File: src/rtl/ram_ctrl_pkg.sv
`default_nettype none
// ============================================================================
// ram_ctrl_pkg : shared RAM geometry, lane masks and default entry tables
// Rev 1.0
// ============================================================================
package ram_ctrl_pkg;

   localparam int RAM_AW     = 4;
   localparam int RAM_DW     = 32;
   localparam int LANE_W     = 16;
   localparam int MAX_RD_LEN = 8;
   localparam int IDX_W      = $clog2(MAX_RD_LEN);

   localparam logic [1:0] STRB_LO  = 2'b01;
   localparam logic [1:0] STRB_HI  = 2'b10;
   localparam logic [1:0] STRB_ALL = 2'b11;

   localparam int                DEF_RD_LEN   = 5;
   localparam logic [4*5-1:0]    DEF_ADDR_SEQ = {4'd8, 4'd6, 4'd4, 4'd2, 4'd0};
   localparam logic [2*5-1:0]    DEF_STRB_SEQ = {STRB_LO, STRB_ALL, STRB_ALL, STRB_ALL, STRB_ALL};

   typedef enum logic [1:0] {
      ST_IDLE  = 2'd0,
      ST_ISSUE = 2'd1,
      ST_DRAIN = 2'd2
   } rd_state_e;

   // Unselected half-word lanes read back as zero.
   function automatic logic [RAM_DW-1:0] apply_strb(input logic [RAM_DW-1:0] d,
                                                    input logic [1:0]        s);
      return {s[1] ? d[RAM_DW-1:LANE_W] : {LANE_W{1'b0}},
              s[0] ? d[LANE_W-1:0]      : {LANE_W{1'b0}}};
   endfunction

endpackage
`default_nettype wire

File: src/rtl/ram_rd_control_stream_if.sv
`default_nettype none
// ============================================================================
// ram_rd_control_stream_if : control, RAM read port and output beat stream
// Rev 1.0
// ============================================================================
interface ram_rd_control_stream_if;
   import ram_ctrl_pkg::*;

   logic              start;
   logic              busy;
   logic              done;
   logic              ram_rd_en;
   logic [RAM_AW-1:0] ram_rd_addr;
   logic [RAM_DW-1:0] ram_rd_data;
   logic              out_vld;
   logic              out_rdy;
   logic              out_sop;
   logic              out_eop;
   logic [RAM_DW-1:0] out_data;

   modport master (
      input  start, ram_rd_data, out_rdy,
      output busy, done, ram_rd_en, ram_rd_addr, out_vld, out_sop, out_eop, out_data
   );

   modport slave (
      output start, ram_rd_data, out_rdy,
      input  busy, done, ram_rd_en, ram_rd_addr, out_vld, out_sop, out_eop, out_data
   );
endinterface
`default_nettype wire

File: src/rtl/ram_rd_control_stream_skid_fifo.sv
`default_nettype none
// ============================================================================
// ram_rd_skid_fifo : 2-entry synchronous FIFO absorbing the RAM read latency
// Rev 1.0
// ============================================================================
module ram_rd_skid_fifo #(
   parameter int W = 32
) (
   input  logic         clk,
   input  logic         rst_n,
   input  logic         push_i,
   input  logic         pop_i,
   input  logic [W-1:0] din_i,
   output logic [W-1:0] dout_o,
   output logic [1:0]   cnt_o,
   output logic         empty_o,
   output logic         full_o
);
   logic [W-1:0] mem_q [2];
   logic         wr_ptr_q;
   logic         rd_ptr_q;
   logic [1:0]   cnt_q;
   logic         do_push;
   logic         do_pop;

   // A push into a full buffer is only taken when a pop frees a slot that cycle.
   assign do_pop  = pop_i & (cnt_q != 2'd0);
   assign do_push = push_i & ((cnt_q != 2'd2) | do_pop);

   always_ff @(posedge clk) begin
      if (!rst_n) begin
         mem_q[0] <= '0;
         mem_q[1] <= '0;
         wr_ptr_q <= 1'b0;
         rd_ptr_q <= 1'b0;
         cnt_q    <= 2'd0;
      end else begin
         if (do_push) begin
            mem_q[wr_ptr_q] <= din_i;
            wr_ptr_q        <= ~wr_ptr_q;
         end
         if (do_pop) begin
            rd_ptr_q <= ~rd_ptr_q;
         end
         case ({do_push, do_pop})
            2'b10:   cnt_q <= cnt_q + 2'd1;
            2'b01:   cnt_q <= cnt_q - 2'd1;
            default: cnt_q <= cnt_q;
         endcase
      end
   end

   assign dout_o  = mem_q[rd_ptr_q];
   assign cnt_o   = cnt_q;
   assign empty_o = (cnt_q == 2'd0);
   assign full_o  = (cnt_q == 2'd2);
endmodule
`default_nettype wire

File: src/rtl/ram_rd_control_stream.sv
`default_nettype none
// ============================================================================
// ram_rd_control_stream : reads a fixed RAM entry sequence, emits one packet
// Rev 1.0
// ============================================================================
module ram_rd_control_stream
   import ram_ctrl_pkg::*;
#(
   parameter int                  RD_LEN   = DEF_RD_LEN,
   parameter logic [4*RD_LEN-1:0] ADDR_SEQ = DEF_ADDR_SEQ,
   parameter logic [2*RD_LEN-1:0] STRB_SEQ = DEF_STRB_SEQ
) (
   input  logic                      clk,
   input  logic                      rst_n,
   ram_rd_control_stream_if.master   bus
);
   localparam logic [IDX_W-1:0] LAST_IDX = IDX_W'(RD_LEN - 1);

   rd_state_e          state_q;
   logic [IDX_W-1:0]   rd_idx_q;
   logic [IDX_W-1:0]   cap_idx_q;
   logic [IDX_W-1:0]   out_idx_q;
   logic               inflight_q;
   logic               busy_q;
   logic               done_q;

   logic               rd_en;
   logic               push;
   logic               pop;
   logic [2:0]         occ;
   logic [RAM_DW-1:0]  push_data;
   logic [RAM_DW-1:0]  fifo_dout;
   logic [1:0]         fifo_cnt;
   logic               fifo_empty;
   logic               fifo_full;
   logic               fifo_vld;

   logic [RAM_AW-1:0]  addr_tab [MAX_RD_LEN];
   logic [1:0]         strb_tab [MAX_RD_LEN];

   // Unused table slots are padded so every index value is well defined.
   for (genvar k = 0; k < MAX_RD_LEN; k++) begin : g_tab
      if (k < RD_LEN) begin : g_used
         assign addr_tab[k] = ADDR_SEQ[4*k +: 4];
         assign strb_tab[k] = STRB_SEQ[2*k +: 2];
      end else begin : g_pad
         assign addr_tab[k] = '0;
         assign strb_tab[k] = '0;
      end
   end

   assign fifo_vld  = ~fifo_empty;
   assign pop       = fifo_vld & bus.out_rdy;
   assign push      = inflight_q;
   assign push_data = apply_strb(bus.ram_rd_data, strb_tab[cap_idx_q]);

   // Credit: buffered + in-flight beats, less the one leaving, must stay below 2.
   assign occ   = {1'b0, fifo_cnt} + {2'b00, inflight_q} - {2'b00, pop};
   assign rd_en = (state_q == ST_ISSUE) & (occ < 3'd2);

   ram_rd_skid_fifo #(
      .W (RAM_DW)
   ) u_fifo (
      .clk     (clk),
      .rst_n   (rst_n),
      .push_i  (push),
      .pop_i   (pop),
      .din_i   (push_data),
      .dout_o  (fifo_dout),
      .cnt_o   (fifo_cnt),
      .empty_o (fifo_empty),
      .full_o  (fifo_full)
   );

   always_ff @(posedge clk) begin
      if (!rst_n) begin
         state_q    <= ST_IDLE;
         rd_idx_q   <= '0;
         cap_idx_q  <= '0;
         out_idx_q  <= '0;
         inflight_q <= 1'b0;
         busy_q     <= 1'b0;
         done_q     <= 1'b0;
      end else begin
         done_q     <= 1'b0;
         inflight_q <= rd_en;
         if (rd_en) rd_idx_q  <= rd_idx_q + 1'b1;
         if (push)  cap_idx_q <= cap_idx_q + 1'b1;
         if (pop)   out_idx_q <= out_idx_q + 1'b1;
         case (state_q)
            ST_IDLE: begin
               if (bus.start && !busy_q && !done_q) begin
                  state_q   <= ST_ISSUE;
                  rd_idx_q  <= '0;
                  cap_idx_q <= '0;
                  out_idx_q <= '0;
                  busy_q    <= 1'b1;
               end
            end
            ST_ISSUE: begin
               if (rd_en && rd_idx_q == LAST_IDX) state_q <= ST_DRAIN;
            end
            ST_DRAIN: begin
               if (pop && out_idx_q == LAST_IDX) begin
                  state_q <= ST_IDLE;
                  done_q  <= 1'b1;
                  busy_q  <= 1'b0;
               end
            end
            default: state_q <= ST_IDLE;
         endcase
      end
   end

   assign bus.busy        = busy_q;
   assign bus.done        = done_q;
   assign bus.ram_rd_en   = rd_en;
   assign bus.ram_rd_addr = rd_en ? addr_tab[rd_idx_q] : '0;
   assign bus.out_vld     = fifo_vld;
   assign bus.out_data    = fifo_dout;
   assign bus.out_sop     = fifo_vld & (out_idx_q == '0);
   assign bus.out_eop     = fifo_vld & (out_idx_q == LAST_IDX);
endmodule
`default_nettype wire

File: src/flat_wrapper.sv
// flat-port wrapper written by rule: the top's interface ports become plain ports
module ram_rd_control_stream_flat import ram_ctrl_pkg::*;
#(
   parameter int                  RD_LEN   = DEF_RD_LEN,
   parameter logic [4*RD_LEN-1:0] ADDR_SEQ = DEF_ADDR_SEQ,
   parameter logic [2*RD_LEN-1:0] STRB_SEQ = DEF_STRB_SEQ
)
  (clk, rst_n, bus_start, bus_ram_rd_data, bus_out_rdy, bus_busy, bus_done, bus_ram_rd_en, bus_ram_rd_addr, bus_out_vld, bus_out_sop, bus_out_eop, bus_out_data);
  ram_rd_control_stream_if bus_i ();
  input  logic clk;
  input  logic rst_n;
  input wire logic [$bits(bus_i.start)-1:0] bus_start;
  input wire logic [$bits(bus_i.ram_rd_data)-1:0] bus_ram_rd_data;
  input wire logic [$bits(bus_i.out_rdy)-1:0] bus_out_rdy;
  output wire logic [$bits(bus_i.busy)-1:0] bus_busy;
  output wire logic [$bits(bus_i.done)-1:0] bus_done;
  output wire logic [$bits(bus_i.ram_rd_en)-1:0] bus_ram_rd_en;
  output wire logic [$bits(bus_i.ram_rd_addr)-1:0] bus_ram_rd_addr;
  output wire logic [$bits(bus_i.out_vld)-1:0] bus_out_vld;
  output wire logic [$bits(bus_i.out_sop)-1:0] bus_out_sop;
  output wire logic [$bits(bus_i.out_eop)-1:0] bus_out_eop;
  output wire logic [$bits(bus_i.out_data)-1:0] bus_out_data;
  assign bus_i.start = bus_start;
  assign bus_i.ram_rd_data = bus_ram_rd_data;
  assign bus_i.out_rdy = bus_out_rdy;
  assign bus_busy = bus_i.busy;
  assign bus_done = bus_i.done;
  assign bus_ram_rd_en = bus_i.ram_rd_en;
  assign bus_ram_rd_addr = bus_i.ram_rd_addr;
  assign bus_out_vld = bus_i.out_vld;
  assign bus_out_sop = bus_i.out_sop;
  assign bus_out_eop = bus_i.out_eop;
  assign bus_out_data = bus_i.out_data;
  ram_rd_control_stream #(.RD_LEN(RD_LEN), .ADDR_SEQ(ADDR_SEQ), .STRB_SEQ(STRB_SEQ)) u_core (.clk(clk), .rst_n(rst_n), .bus(bus_i));
endmodule
File: config.mk
export PLATFORM = asap7
export DESIGN_NAME = ram_rd_control_stream_flat
export DESIGN_NICKNAME = d
export VERILOG_FILES = /design/src/rtl/ram_ctrl_pkg.sv /design/src/rtl/ram_rd_control_stream_if.sv /design/src/rtl/ram_rd_control_stream_skid_fifo.sv /design/src/rtl/ram_rd_control_stream.sv /design/src/flat_wrapper.sv
export SDC_FILE = /design/constraint.sdc
export NUM_CORES = 1
export LEC_CHECK = 0
export ABC_AREA = 1
export BUFFER_PORTS_ARGS = -buffer_cell BUFx2_ASAP7_75t_R
export CORE_ASPECT_RATIO = 1.2
export CORE_UTILIZATION = 50
export CORNER = BC
export DETAILED_ROUTE_END_ITERATION = 10
export PLACE_DENSITY = 0.74
export SYNTH_ARGS = -nofsm -noshare
export SYNTH_HDL_FRONTEND = slang
export SYNTH_SLANG_ARGS = --single-unit
File: constraint.sdc
# times in ps, capacitances in fF
create_clock -name clk -period 186 [get_ports clk]
set_input_delay 37.2 -clock clk [delete_from_list [all_inputs] [get_ports clk]]
set_output_delay 37.2 -clock clk [all_outputs]
set_load 1 [all_outputs]
# After elaboration in Yosys (flattened, before gate mapping)
# Memories as Yosys holds them, arrays and structs flattened. A register that Yosys moved wholly into a read port is not among the register bits.
# Index checks and enable logic that the tools add are counted.
# totals
reg_bits	18
latchBits	0
ramBits	64
romBits	48
in_bits	36
output_inout_bits	42
elab_cells	95
mem_count	3
# memory_table
memory	depth	width	rd	rd_clocked_by_memory_dff	write_ports	line_no	rtl
u_core.u_fifo.mem_q	2	32	1	1	2	ram_rd_control_stream_skid_fifo.sv:19	logic [W-1:0] mem_q [2];
(name not given)	8	4	1	0	0	ram_rd_control_stream.sv:118	assign bus.ram_rd_addr = rd_en ? addr_tab[rd_idx_q] : '0;
(name not given)	8	2	1	0	0	ram_rd_control_stream.sv:55	assign push_data = apply_strb(bus.ram_rd_data, strb_tab[cap_idx_q]);
# op_classes
add_sub_neg	7
multipliers	0
div_mod_pow	0
n_lt_le_gt_ge	3
n_eq_ne	10
n_shift	0
mux	34
bitwise_logic	12
reduce_logical	16
# op_table
op	n
two-way mux 16 bit	2
two-way mux 32 bit	1
OR reduction 32 bit	1
two-way mux 3 bit	9
two-way mux 4 bit	3
two-way mux 1 bit	11
two-way mux 2 bit	5
adder 3 x 1 -> 3 bit (second input constant)	3
>= comparator 4 bit (second input constant)	2
inverter 3 -> 4 bit	2
bitwise AND 1 bit	6
equality test 3 bit (second input constant)	2
one-hot mux 2 bit (3 select lines)	1
AND reduction 3 bit	2
nonzero test 2 bit	3
equality test 2 x 1 -> 1 bit (second input constant)	2
equality test 2 bit (second input constant)	2
logical AND 1 bit	4
logical NOT 2 bit	2
inequality test 2 x 1 -> 1 bit (second input constant)	2
inequality test 2 bit (second input constant)	2
one-hot mux 2 bit (2 select lines)	1
adder 2 x 1 -> 3 bit	1
logical NOT 3 bit	1
9 further kinds	12

# Longest topological paths before layout
# Gate-level depths: netlist of run 1.
# logic_depth
ltp_word	11
ltp_mapped	9
mapped_depth_nobuf	9

# By module
# A second synthesis of run 1 with hierarchy kept.
# hier_totals
hier_cells	532
hier_area_um2	65.377
# by_module_without_submodules
mod	instances	cells_each	area_per_inst_um2	seq_area_each_um2
ram_rd_skid_fifo	1	382	49.426	20.120
ram_rd_control_stream	1	150	15.951	4.082

# Worst setup path before layout of run 1
# Ideal clock, no wire load.
# synth_timing
path_kind	reg-to-output
startpoint	register u_core.inflight_q
endpoint	output port bus_ram_rd_addr[1]
arrival_ps	142.5
t_required_ps	148.8
setup_slack_ps	6.3
path_stages_with_launch	8
path_buffers	0
cell_sequence	DFFHQNx1 INVx2 NAND2x1 NAND2x1 NAND2x1 NAND2x2 NOR2x2 AND2x2
# synth_via
elab_chain_len	5
# synth_lines
item	line_no	rtl
start: declaration	ram_rd_control_stream.sv:23	logic inflight_q;
start signal: assignment	ram_rd_control_stream.sv:86	inflight_q <= rd_en;
adder 2 x 1 -> 3 bit	ram_rd_control_stream.sv:58	assign occ = {1'b0, fifo_cnt} + {2'b00, inflight_q} - {2'b00, pop};
subtractor 3 x 1 -> 3 bit	ram_rd_control_stream.sv:58	
less-than comparator 3 x 2 -> 1 bit	ram_rd_control_stream.sv:59	assign rd_en = (state_q == ST_ISSUE) & (occ < 3'd2);
bitwise AND 1 bit	ram_rd_control_stream.sv:59	
two-way mux 4 bit	ram_rd_control_stream.sv:118	
end: declaration	flat_wrapper.sv:18	output wire logic [$bits(bus_i.ram_rd_addr)-1:0] bus_ram_rd_addr;
# No other way between the ends.

# Worst setup path in the final report of run 1
# Same ends and word-level chain as after synthesis.

==> impl_results.md, run 1 <==
- RSZ-0062 raised after global routing: true
- Core area: 115 µm²
- Min-Delay Path Class: input pin to register
- Hold violation count in the final report: 0
- Worst Path Required: 149 ps
- Initial Utilization: 51.4%
- TritonCTS Buffers: 9
- Die X-Extent: 11.9 µm
- CTS tree: built
- Ant. Diodes: 0
- Part of the cycle the worst path needs: 124%
- Pwr per Cell Area: 18400 nW/µm²
- # Max-Cap Violations: 0
- Synth unique cells: 29
- # IOs: 78
- Final Power: 0.00142 W
- Run status: finished, violations left
- Post-route ant nets: 0
- R2r setup slk: -25 ps
- Final worst slack: -45.5 ps
- Gate Count Post-Synth: 465
- Routed vias/inst: 6.06
- Hpwl dp: 724 µm
- Drt drc: 0
- Share of cells above drive strength 1: 44.2%
- Htree depth: 3
- Worst Skew: 3.11 ps
- Clock Sinks: 83
- Worst Max-Slew Pin Slew: 82.0 ps
- FF-to-FF path depth: 10
- # setup viols final: 103
- Clock Latency Late Sink: 47 ps
- Syn Area/Cell: 0.127 µm²
- Post-synthesis instance area: 59.0 µm²
- Vias: 4102
- Crit Path Max Fanout: 3
- Number of buffers added on ports: 76
- Slew margin rel.: 74.4%
- Area delta synth->final: 30.7%
- First-pass GRT wire length: 1.83 mm
- Max-slew violation count: 0
- P_leak: 56.0 nW
- Row cnt: 43
- Hold depth: 2
- Vias in the first global route: 4073
- Largest net degree at the start of global routing: 33
- Mapped Nets: 501
- Max Fclk: 4320 MHz
- VDD IR max: 7600 µV
- Sum Neg Setup Slack: -2503 ps
- CP endpoint kind: primary output
- WS Path Type: register to primary output
- Die ar.: 166 µm²
- Wirelength, routed: 1.21 mm
- Worst path arrival time: 194 ps
- Iteration-0 DRC Markers: 107
- Total gr overflow: 0
- Die H: 13.9 µm
- Seq cells post-synth: 83
- GRT Total Usage: 8.64%
- CTS Hold Bufs: 0
- Clock Path Buffers: 2
- Detail-routed net length per standard cell: 1.79 µm
- Setup crit start kind: register
- Failing checks: negative setup slack
- Sequential area share after synthesis: 41.0%
- Fin crit period: 231 ps
- Reg clk slew, reported paths: 19 ps
- YS warnings: 1
- Net count, final: 622
- Fillers: 642
- CTS root buf: BUFx4
- Pre-antenna DRT Iters: 3
- Routability cong.: 0.511
what timing repair did:
item,in CTS,in global routing
resized for setup,83,71
setup buffers,10,14
pin swaps,26,32
endpoints found under the setup margin,39,104
cloned,7,11
layout make-up:
class | count | area, µm² | share of cell area (%)
Tap cell | 86 | 2.51 | 3.25
Inverter | 88 | 4.07 | 5.28
Clock buffer | 15 | 1.49 | 1.93
Multi-Input combinational cell | 272 | 30.4 | 39.5
Sequential cell | 83 | 24.2 | 31.4
Tie cell | 1 | 0.0437 | 0.0567
Timing Repair Buffer | 131 | 14.3 | 18.5
Clock inverter | 1 | 0.0729 | 0.0946
layer usage:
layer  routed length, µm  GRT usage (%)
M5                    62           4.28
M2                   437           17.6
M4                    86           1.98
M7                     0              0
M6                     0              0
M3                   624           18.2
critical path: stages, from the launching register on:
cell	delay, ps
DFFHQNx1	46
INVx2	12
NAND2x2	9
NAND2x2	13
NAND2x2	10
NAND2x2	16
NOR2x2	9
AND2x2	17
BUFx3	12
through the flow:
step | std cells | instance area [µm²] | hold WS (ps) | setup WS, ps | util (%)
global route | 677 | 77.1 | 6.83 | -52.0 | 67.2
CTS | 653 | 71.8 | 7.12 | -51.2 | 62.6
finish | 677 | 77.1 | 8.27 | -45.5 | 67.2
detailed placement | 620 | 65.8 | 35.4 | 1.31 | 57.3
floorplan | 465 | 59.0 | 34.4 | 6.26 | -
global placement | 620 | 65.8 | 35.1 | 1.79 | 57.3
report_power, final:
part / switching [W] / internal [W] / total, W
Clock: 0.000227 / 0.000178 / 0.000404
Sequential: 0.0000203 / 0.000704 / 0.000724
Combinational: 0.000141 / 0.000146 / 0.000287
Total: 0.000388 / 0.00103 / 0.00142
registers in the layout, indices dropped and copies added, names as in the netlist, named ones only:
register / cells
u_core.bus.busy: 1
u_core.out_idx_q: 3
u_core.u_fifo.wr_ptr_q: 1
u_core.u_fifo.mem_q: 64
u_core.state_q: 2
u_core.inflight_q: 1
u_core.rd_idx_q: 3
u_core.bus.done: 1
u_core.u_fifo.cnt_o: 2
u_core.cap_idx_q: 3
u_core.u_fifo.rd_ptr_q: 1
cell usage in the layout, fill, tap and decap left out, drive strengths merged:
master  Yosys  layout
BUF        24     146
NOR2       46      46
DFFHQN     83      83
XNOR2       1       1
XOR2        3       3
AOI21       4       4
AO22        1       1
NAND3       1       1
TIELO       1       1
AND2       41      44
AND4        1       1
AO21       39      39
OR4         1       1
OA21        9       9
OAI22      32      32
AND3        7       7
OAI21      36      36
OR3         1       1
INV        88      89
NAND2      46      46
path summary, 6_finish.rpt:
| kind | from | to |
|---|---|---|
| max reg2reg | u_core.u_fifo.cnt_o[1] | u_core.u_fifo.mem_q[1][16] |
| min reg2reg | u_core.u_fifo.mem_q[0][29] | u_core.u_fifo.mem_q[0][29] |
| min | bus_out_rdy | u_core.bus.done |
| max | u_core.inflight_q | bus_ram_rd_addr[1] |
logic make-up (layout without fill, tap and decap cells):
group                     after synthesis  after routing  synth area share, %
buffers and inverters                 112            235                 12.0
other                                   1              1               0.0741
xor gates and xnor gates                4              4                 1.09
and+or+nand+nor                       144            147                 22.4
DFF                                    83             83                 41.0
AOI/OAI and AO/OA                     121            121                 23.4
synth_stat cells (all sizes together):
| cell type | count | area (µm²) |
|---|---|---|
| TIELO | 1 | 0.0437 |
| AND2 | 41 | 3.70 |
| AOI21 | 4 | 0.467 |
| OR4 | 1 | 0.102 |
| OAI22 | 32 | 4.67 |
| NAND3 | 1 | 0.160 |
| OA21 | 9 | 0.919 |
| AO22 | 1 | 0.131 |
| NAND2 | 46 | 4.37 |
| AO21 | 39 | 3.41 |
| OR3 | 1 | 0.0875 |
| BUF | 24 | 3.05 |
| DFFHQN | 83 | 24.2 |
| OAI21 | 36 | 4.20 |
| AND4 | 1 | 0.102 |
| XNOR2 | 1 | 0.160 |
| INV | 88 | 4.04 |
| XOR2 | 3 | 0.481 |
| AND3 | 7 | 0.612 |
| NOR2 | 46 | 4.08 |
(Power assumes the default switching activity.)
==> inputs of run 2 (changes only) <==
MAX_ROUTING_LAYER = M5   (was unset)
==> impl_results.md, run 2 (synthesis results as in run 1) <==
- Sum Neg Setup Slack: -1673 ps (+831 ps)
- Final worst slack: -46.0 ps (-0.551 ps)
- # Max-Cap Violations: 0 (unchanged)
- Iteration-0 DRC Markers: 52 (-51%)
- CTS tree: built
- Net count, final: 626 (+0.64%)
- Hold depth: 2 (unchanged)
- Worst Max-Slew Pin Slew: 79.3 ps (-2.75 ps)
- Share of cells above drive strength 1: 41.9% (-2.3 points)
- RSZ-0062 raised after global routing: true
- Total gr overflow: 0 (unchanged)
- Min-Delay Path Class: input pin to register
- CTS root buf: BUFx4
- GRT Total Usage: 11.2% (+2.5 points)
- Clock Sinks: 83 (unchanged)
- CP endpoint kind: primary output
- Detail-routed net length per standard cell: 1.80 µm (+0.68%)
- Failing checks: negative setup slack
- Clock Path Buffers: 2 (unchanged)
- Fin crit period: 232 ps (+0.551 ps)
- Largest net degree at the start of global routing: 33 (unchanged)
- Largest Register: u_core.u_fifo.mem_q
- Clock Latency Late Sink: 48 ps (about the same)
- Die H: 13.9 µm (unchanged)
- Part of the cycle the worst path needs: 125% (+0.30 points)
- Fillers: 608 (-5.3%)
- Setup crit start kind: register
- Max Fclk: 4310 MHz (-0.24%)
- Ant. Diodes: 0 (unchanged)
- Area delta synth->final: 30.9%
- Wirelength, routed: 1.22 mm (+0.83%)
- Post-DP Area: 65.8 µm² (unchanged)
- Core area: 115 µm² (unchanged)
- Number of buffers added on ports: 76 (unchanged)
- Crit Path Max Fanout: 3 (unchanged)
- First-pass GRT wire length: 1.82 mm (-0.38%)
- Hold violation count in the final report: 0 (unchanged)
- Pre-antenna DRT Iters: 2 (-1)
- Die ar.: 166 µm² (unchanged)
- Run status: finished, violations left
- Hold slack final: 8.09 ps (-0.184 ps)
- Routability cong.: 0.547 (+7.1%)
- R2r setup slk: -17 ps (+7 ps)
- Slew margin rel.: 75.2% (+0.86 points)
- Finished Core Util: 67.3% (+0.11 points)
- Worst path arrival time: 195 ps (about the same)
- Pwr per Cell Area: 19100 nW/µm² (+4.0%)
- Max reg flops: 64 (unchanged)
- Most common cell after layout, fill and taps aside: DFFHQNx1
- VDD IR max: 8380 µV (+10%)
- Vias: 4183 (+2.0%)
- Drt drc: 0 (unchanged)
- Reg clk slew, reported paths: 20 ps (about the same)
- R2R Path End: u_core.u_fifo.mem_q[0][26]
- Initial Utilization: 51.4% (unchanged)
- CTS Hold Bufs: 0 (unchanged)
- # setup viols final: 102 (-0.97%)
- Die X-Extent: 11.9 µm (unchanged)
- Row cnt: 43 (unchanged)
- Worst Skew: 3.78 ps (+0.677 ps)
- Max-slew violation count: 0 (unchanged)
- WS Path Type: register to primary output
- P_leak: 56.5 nW (+0.98%)
- Hpwl dp: 708 µm (-2.3%)
- Worst Path Required: 149 ps (about the same)
- # IOs: 78 (unchanged)
- TritonCTS Buffers: 9 (unchanged)
- Routed vias/inst: 6.17 (+1.8%)
- Vias in the first global route: 4041 (-0.79%)
- Commonest non-fill, non-tap cells in the layout: DFFHQNx1 (82), INVx1 (79), BUFx3 (59), AND2x2 (39)
- Hold_sp: bus_out_rdy
- Worst reg2reg startpoint: u_core.u_fifo.cnt_o[1]
- FF-to-FF path depth: 9 (-1)
- Hold EP: u_core.bus.done
- Post-route ant nets: 0 (unchanged)
- Htree depth: 3 (unchanged)
- Design area: 77.2 µm² (+0.17%)
## run 2: cell count changes in the layout (fill, tap and decap cells not counted), sizes merged
cell,change
AND2,-1
BUF,+2
## run 2: metal layers
metal  global-route usage (%)  up-vias  wire length (µm)
M4                       1.88       58                76
M5                       3.59        0                51
M3                       18.4      187               645
M7                          -        -                 0
M1                          -     1700                 -
M6                          -        0                 0
M2                       17.7     2238               448
## run 2: worst max path at each step
stage	depth (start not counted)	end	from
after global placement	8	bus_ram_rd_addr[1]	u_core.inflight_q
after CTS	8	bus_ram_rd_addr[2]	u_core.inflight_q
final	8	bus_ram_rd_addr[1]	u_core.inflight_q
after global routing	8	bus_ram_rd_addr[1]	u_core.inflight_q
after floorplan	7	bus_ram_rd_addr[1]	u_core.inflight_q
after detailed placement	8	bus_ram_rd_addr[1]	u_core.inflight_q
## run 2: worst max-delay path, stage by stage, from the launching register on
cell	delay, ps
DFFHQNx1	46
INVx2	12
NAND2x2	9
NAND2x2	12
NAND2x2	10
NAND2x2	16
NOR2x2	9
AND2x2	17
BUFx3	12
## run 2: metrics by stage
stage	std cells	power, W	setup slack (ps)
2_1_floorplan	465	0.000915	6.26
3_3_place_gp	620	0.000954	1.75
3_5_place_dp	620	0.000956	0.870
4_1_cts	655	0.00143	-50.0
5_1_grt	678	0.00151	-53.6
6_report	678	0.00147	-46.0
## run 2: timing repair
item / 4_1_cts / 5_1_grt
cloned: 10 / 13
endpoints found under the setup margin: 39 / 104
resized for setup: 82 / 74
endpoints found under the hold margin: 0 / 0
setup buffers: 12 / 13
pin swaps: 18 / 34
## run 2: power breakdown
part,internal (W),switching [W],total [W]
clock,0.000227,0.000221,0.000448
combinational,0.000159,0.000144,0.000303
sequential,0.000704,0.0000190,0.000723
total,0.00109,0.000384,0.00147
## run 2: cell type report
class,instances,area [µm²],share of cell area [%]
multi-input combinational,271,29.4,38.1
clock inverter,1,0.0729,0.0944
clock buffer,12,1.62,2.10
tap,86,2.51,3.25
inverter,88,4.07,5.27
tie,1,0.0437,0.0566
sequential,83,24.2,31.4
timing repair buffer,136,15.3,19.8
==> inputs of run 3 (changes only) <==
HOLD_SLACK_MARGIN = 10.0   (was unset)
SKIP_CTS_REPAIR_TIMING = 1   (was unset)
==> impl_results.md, run 3 (synthesis results as in run 1) <==
- Clock Sinks: 83 (unchanged)
- Crit Path Max Fanout: 3 (unchanged)
- Part of the cycle the worst path needs: 127% (+2.2 points)
- Routed wl M4: 59 µm (-22%)
- Pre-antenna DRT Iters: 3 (+1)
- Drt drc: 0 (unchanged)
- Pwr per Cell Area: 20000 nW/µm² (+4.6%)
- Net count, final: 597 (-4.6%)
- Hold slack final: 12.3 ps (+4.20 ps)
- Reg clk slew, reported paths: 19 ps (about the same)
- Worst reg2reg startpoint: u_core.u_fifo.cnt_o[1]
- Routed vias/inst: 6.02 (-2.3%)
- WS Path Type: register to primary output
- Die ar.: 166 µm² (unchanged)
- Largest stage delay, worst path: 47 ps (about the same)
- CTS tree: built
- # IOs: 78 (unchanged)
- Run status: finished, violations left
- Detail-routed net length per standard cell: 1.64 µm (-9.1%)
- Hold violation count in the final report: 0 (unchanged)
- Routability cong.: 0.547 (unchanged)
- CP top delay family: simple AND/OR/NAND/NOR gates
- Htree depth: 3 (unchanged)
- CP endpoint kind: primary output
- M2 Wirelength: 410 µm (-8.5%)
- Largest net degree at the start of global routing: 43 (+30%)
- Number of buffers added on ports: 76 (unchanged)
- WL M3: 537 µm (-17%)
- Worst Skew: 3.75 ps (-0.0304 ps)
- Pre-CTS setup slack: 0.870 ps (unchanged)
- Largest Register: u_core.u_fifo.mem_q
- Iteration-0 DRC Markers: 55 (+5.8%)
- # setup viols final: 51 (-50%)
- Wirelength, routed: 1.06 mm (-13%)
- Most common cell after layout, fill and taps aside: DFFHQNx1
- Setup crit start kind: register
- Final worst slack: -50.2 ps (-4.17 ps)
- First-pass GRT wire length: 1.65 mm (-9.5%)
- Slew margin rel.: 74.9% (-0.38 points)
- Die H: 13.9 µm (unchanged)
- Crit-path cells: INVx2 > NAND2x2 > NAND2x1 > NAND2x1 > NAND2x2 > INVx4 > AND3x1 > BUFx3
- Post-route ant nets: 0 (unchanged)
- Share of cells above drive strength 1: 34.6% (-7.3 points)
- Commonest non-fill, non-tap cells in the layout: DFFHQNx1 (81), INVx1 (79), BUFx3 (54), NOR2x1 (45), BUFx2 (40)
- Die X-Extent: 11.9 µm (unchanged)
- Vias: 3910 (-6.5%)
- Total gr overflow: 0 (unchanged)
- Hpwl dp: 708 µm (unchanged)
- Core area: 115 µm² (unchanged)
- Slowest-stage cell, CP: DFFHQNx1
- Clock Latency Late Sink: 48 ps (about the same)
- CP Launch Point: u_core.inflight_q
- # Max-Cap Violations: 0 (unchanged)
- Max-slew violation count: 0 (unchanged)
- Vias in the first global route: 3853 (-4.7%)
- Ant. Diodes: 0 (unchanged)
- Max reg flops: 64 (unchanged)
- P_leak: 48.5 nW (-14%)
- GRT Total Usage: 10.0% (-1.2 points)
- Max Fclk: 4230 MHz (-1.8%)
- Worst Path Required: 149 ps (about the same)
- Initial Utilization: 51.4% (unchanged)
- Area delta synth->final: 19.6%
- TritonCTS Buffers: 9 (unchanged)
- Worst Max-Slew Pin Slew: 80.5 ps (+1.20 ps)
- Row cnt: 43 (unchanged)
- Hold_sp: rst_n
- RSZ-0062 raised after global routing: true
- VDD IR max: 8180 µV (-2.4%)
- Fillers: 650 (+6.9%)
- CTS root buf: BUFx4
- Failing checks: negative setup slack
- Min-Delay Path Class: input pin to register
- Fin crit period: 236 ps (+4.17 ps)
- Clock Path Buffers: 2 (unchanged)
- Worst path arrival time: 199 ps (+4 ps)
- Buffer and inverter count on the worst path: 3 (+1)
==> run 3: cell count changes in the layout (fill, tap and decap cells not counted), moves of 3 or more <==
cell / delta
NOR2x1: +21
NOR2x2: -21
BUFx6f: -15
BUFx12f: -10
BUFx3: -5
BUFx2: +3
==> run 3: area by class of cell <==
cell class / count / area [µm²] / area share [%]
tap: 86 / 2.51 / 3.55
timing repair buffer: 109 / 10.3 / 14.6
inverter: 88 / 4.04 / 5.72
sequential: 83 / 24.2 / 34.3
multi-input combinational: 269 / 27.7 / 39.3
clock buffer: 12 / 1.62 / 2.29
clock inverter: 1 / 0.0729 / 0.103
tie: 1 / 0.0437 / 0.0620
==> run 3: final timing paths <==
path / endpoint / slack (ps) / cells after the start
setup / recovery: bus_ram_rd_addr[2] / -50 / 8
hold / removal: u_core.bus.done / 12 / 2
setup reg to reg: u_core.u_fifo.mem_q[0][13] / -7 / 7
hold reg to reg: u_core.u_fifo.mem_q[0][5] / 36 / 1
==> run 3: where the power goes <==
part,switching [W],internal (W)
combinational,0.000122,0.000118
clock,0.000219,0.000227
sequential,0.0000201,0.000704
==> run 3: layer usage <==
metal,track usage (%),up-vias,share of wire (%)
M6,-,0,0
M7,-,-,0
M5,3.66,0,5.1
M2,15.8,2053,39
M4,1.91,61,5.6
M3,16.1,156,51
M1,-,1640,-
==> run 3: worst register-to-register path: cells and delay by family (launching register included) <==
kind	cells	stage delay, ps
simple gates	1	7
flops	1	49
compound gates	3	78
buf+inv	3	48
==> run 3: metrics by stage <==
step	std cells	area [µm²]	TNS [ps]	utilization (%)	total power (W)
after global placement	620	65.8	0	57.3	0.000954
after detailed placement	620	65.8	0	57.3	0.000956
final	649	70.6	-1042	61.5	0.00141
after floorplan	465	59.0	0	-	0.000915
after global routing	649	70.6	-1351	61.5	0.00144
after CTS	633	67.5	-965	58.8	0.00138
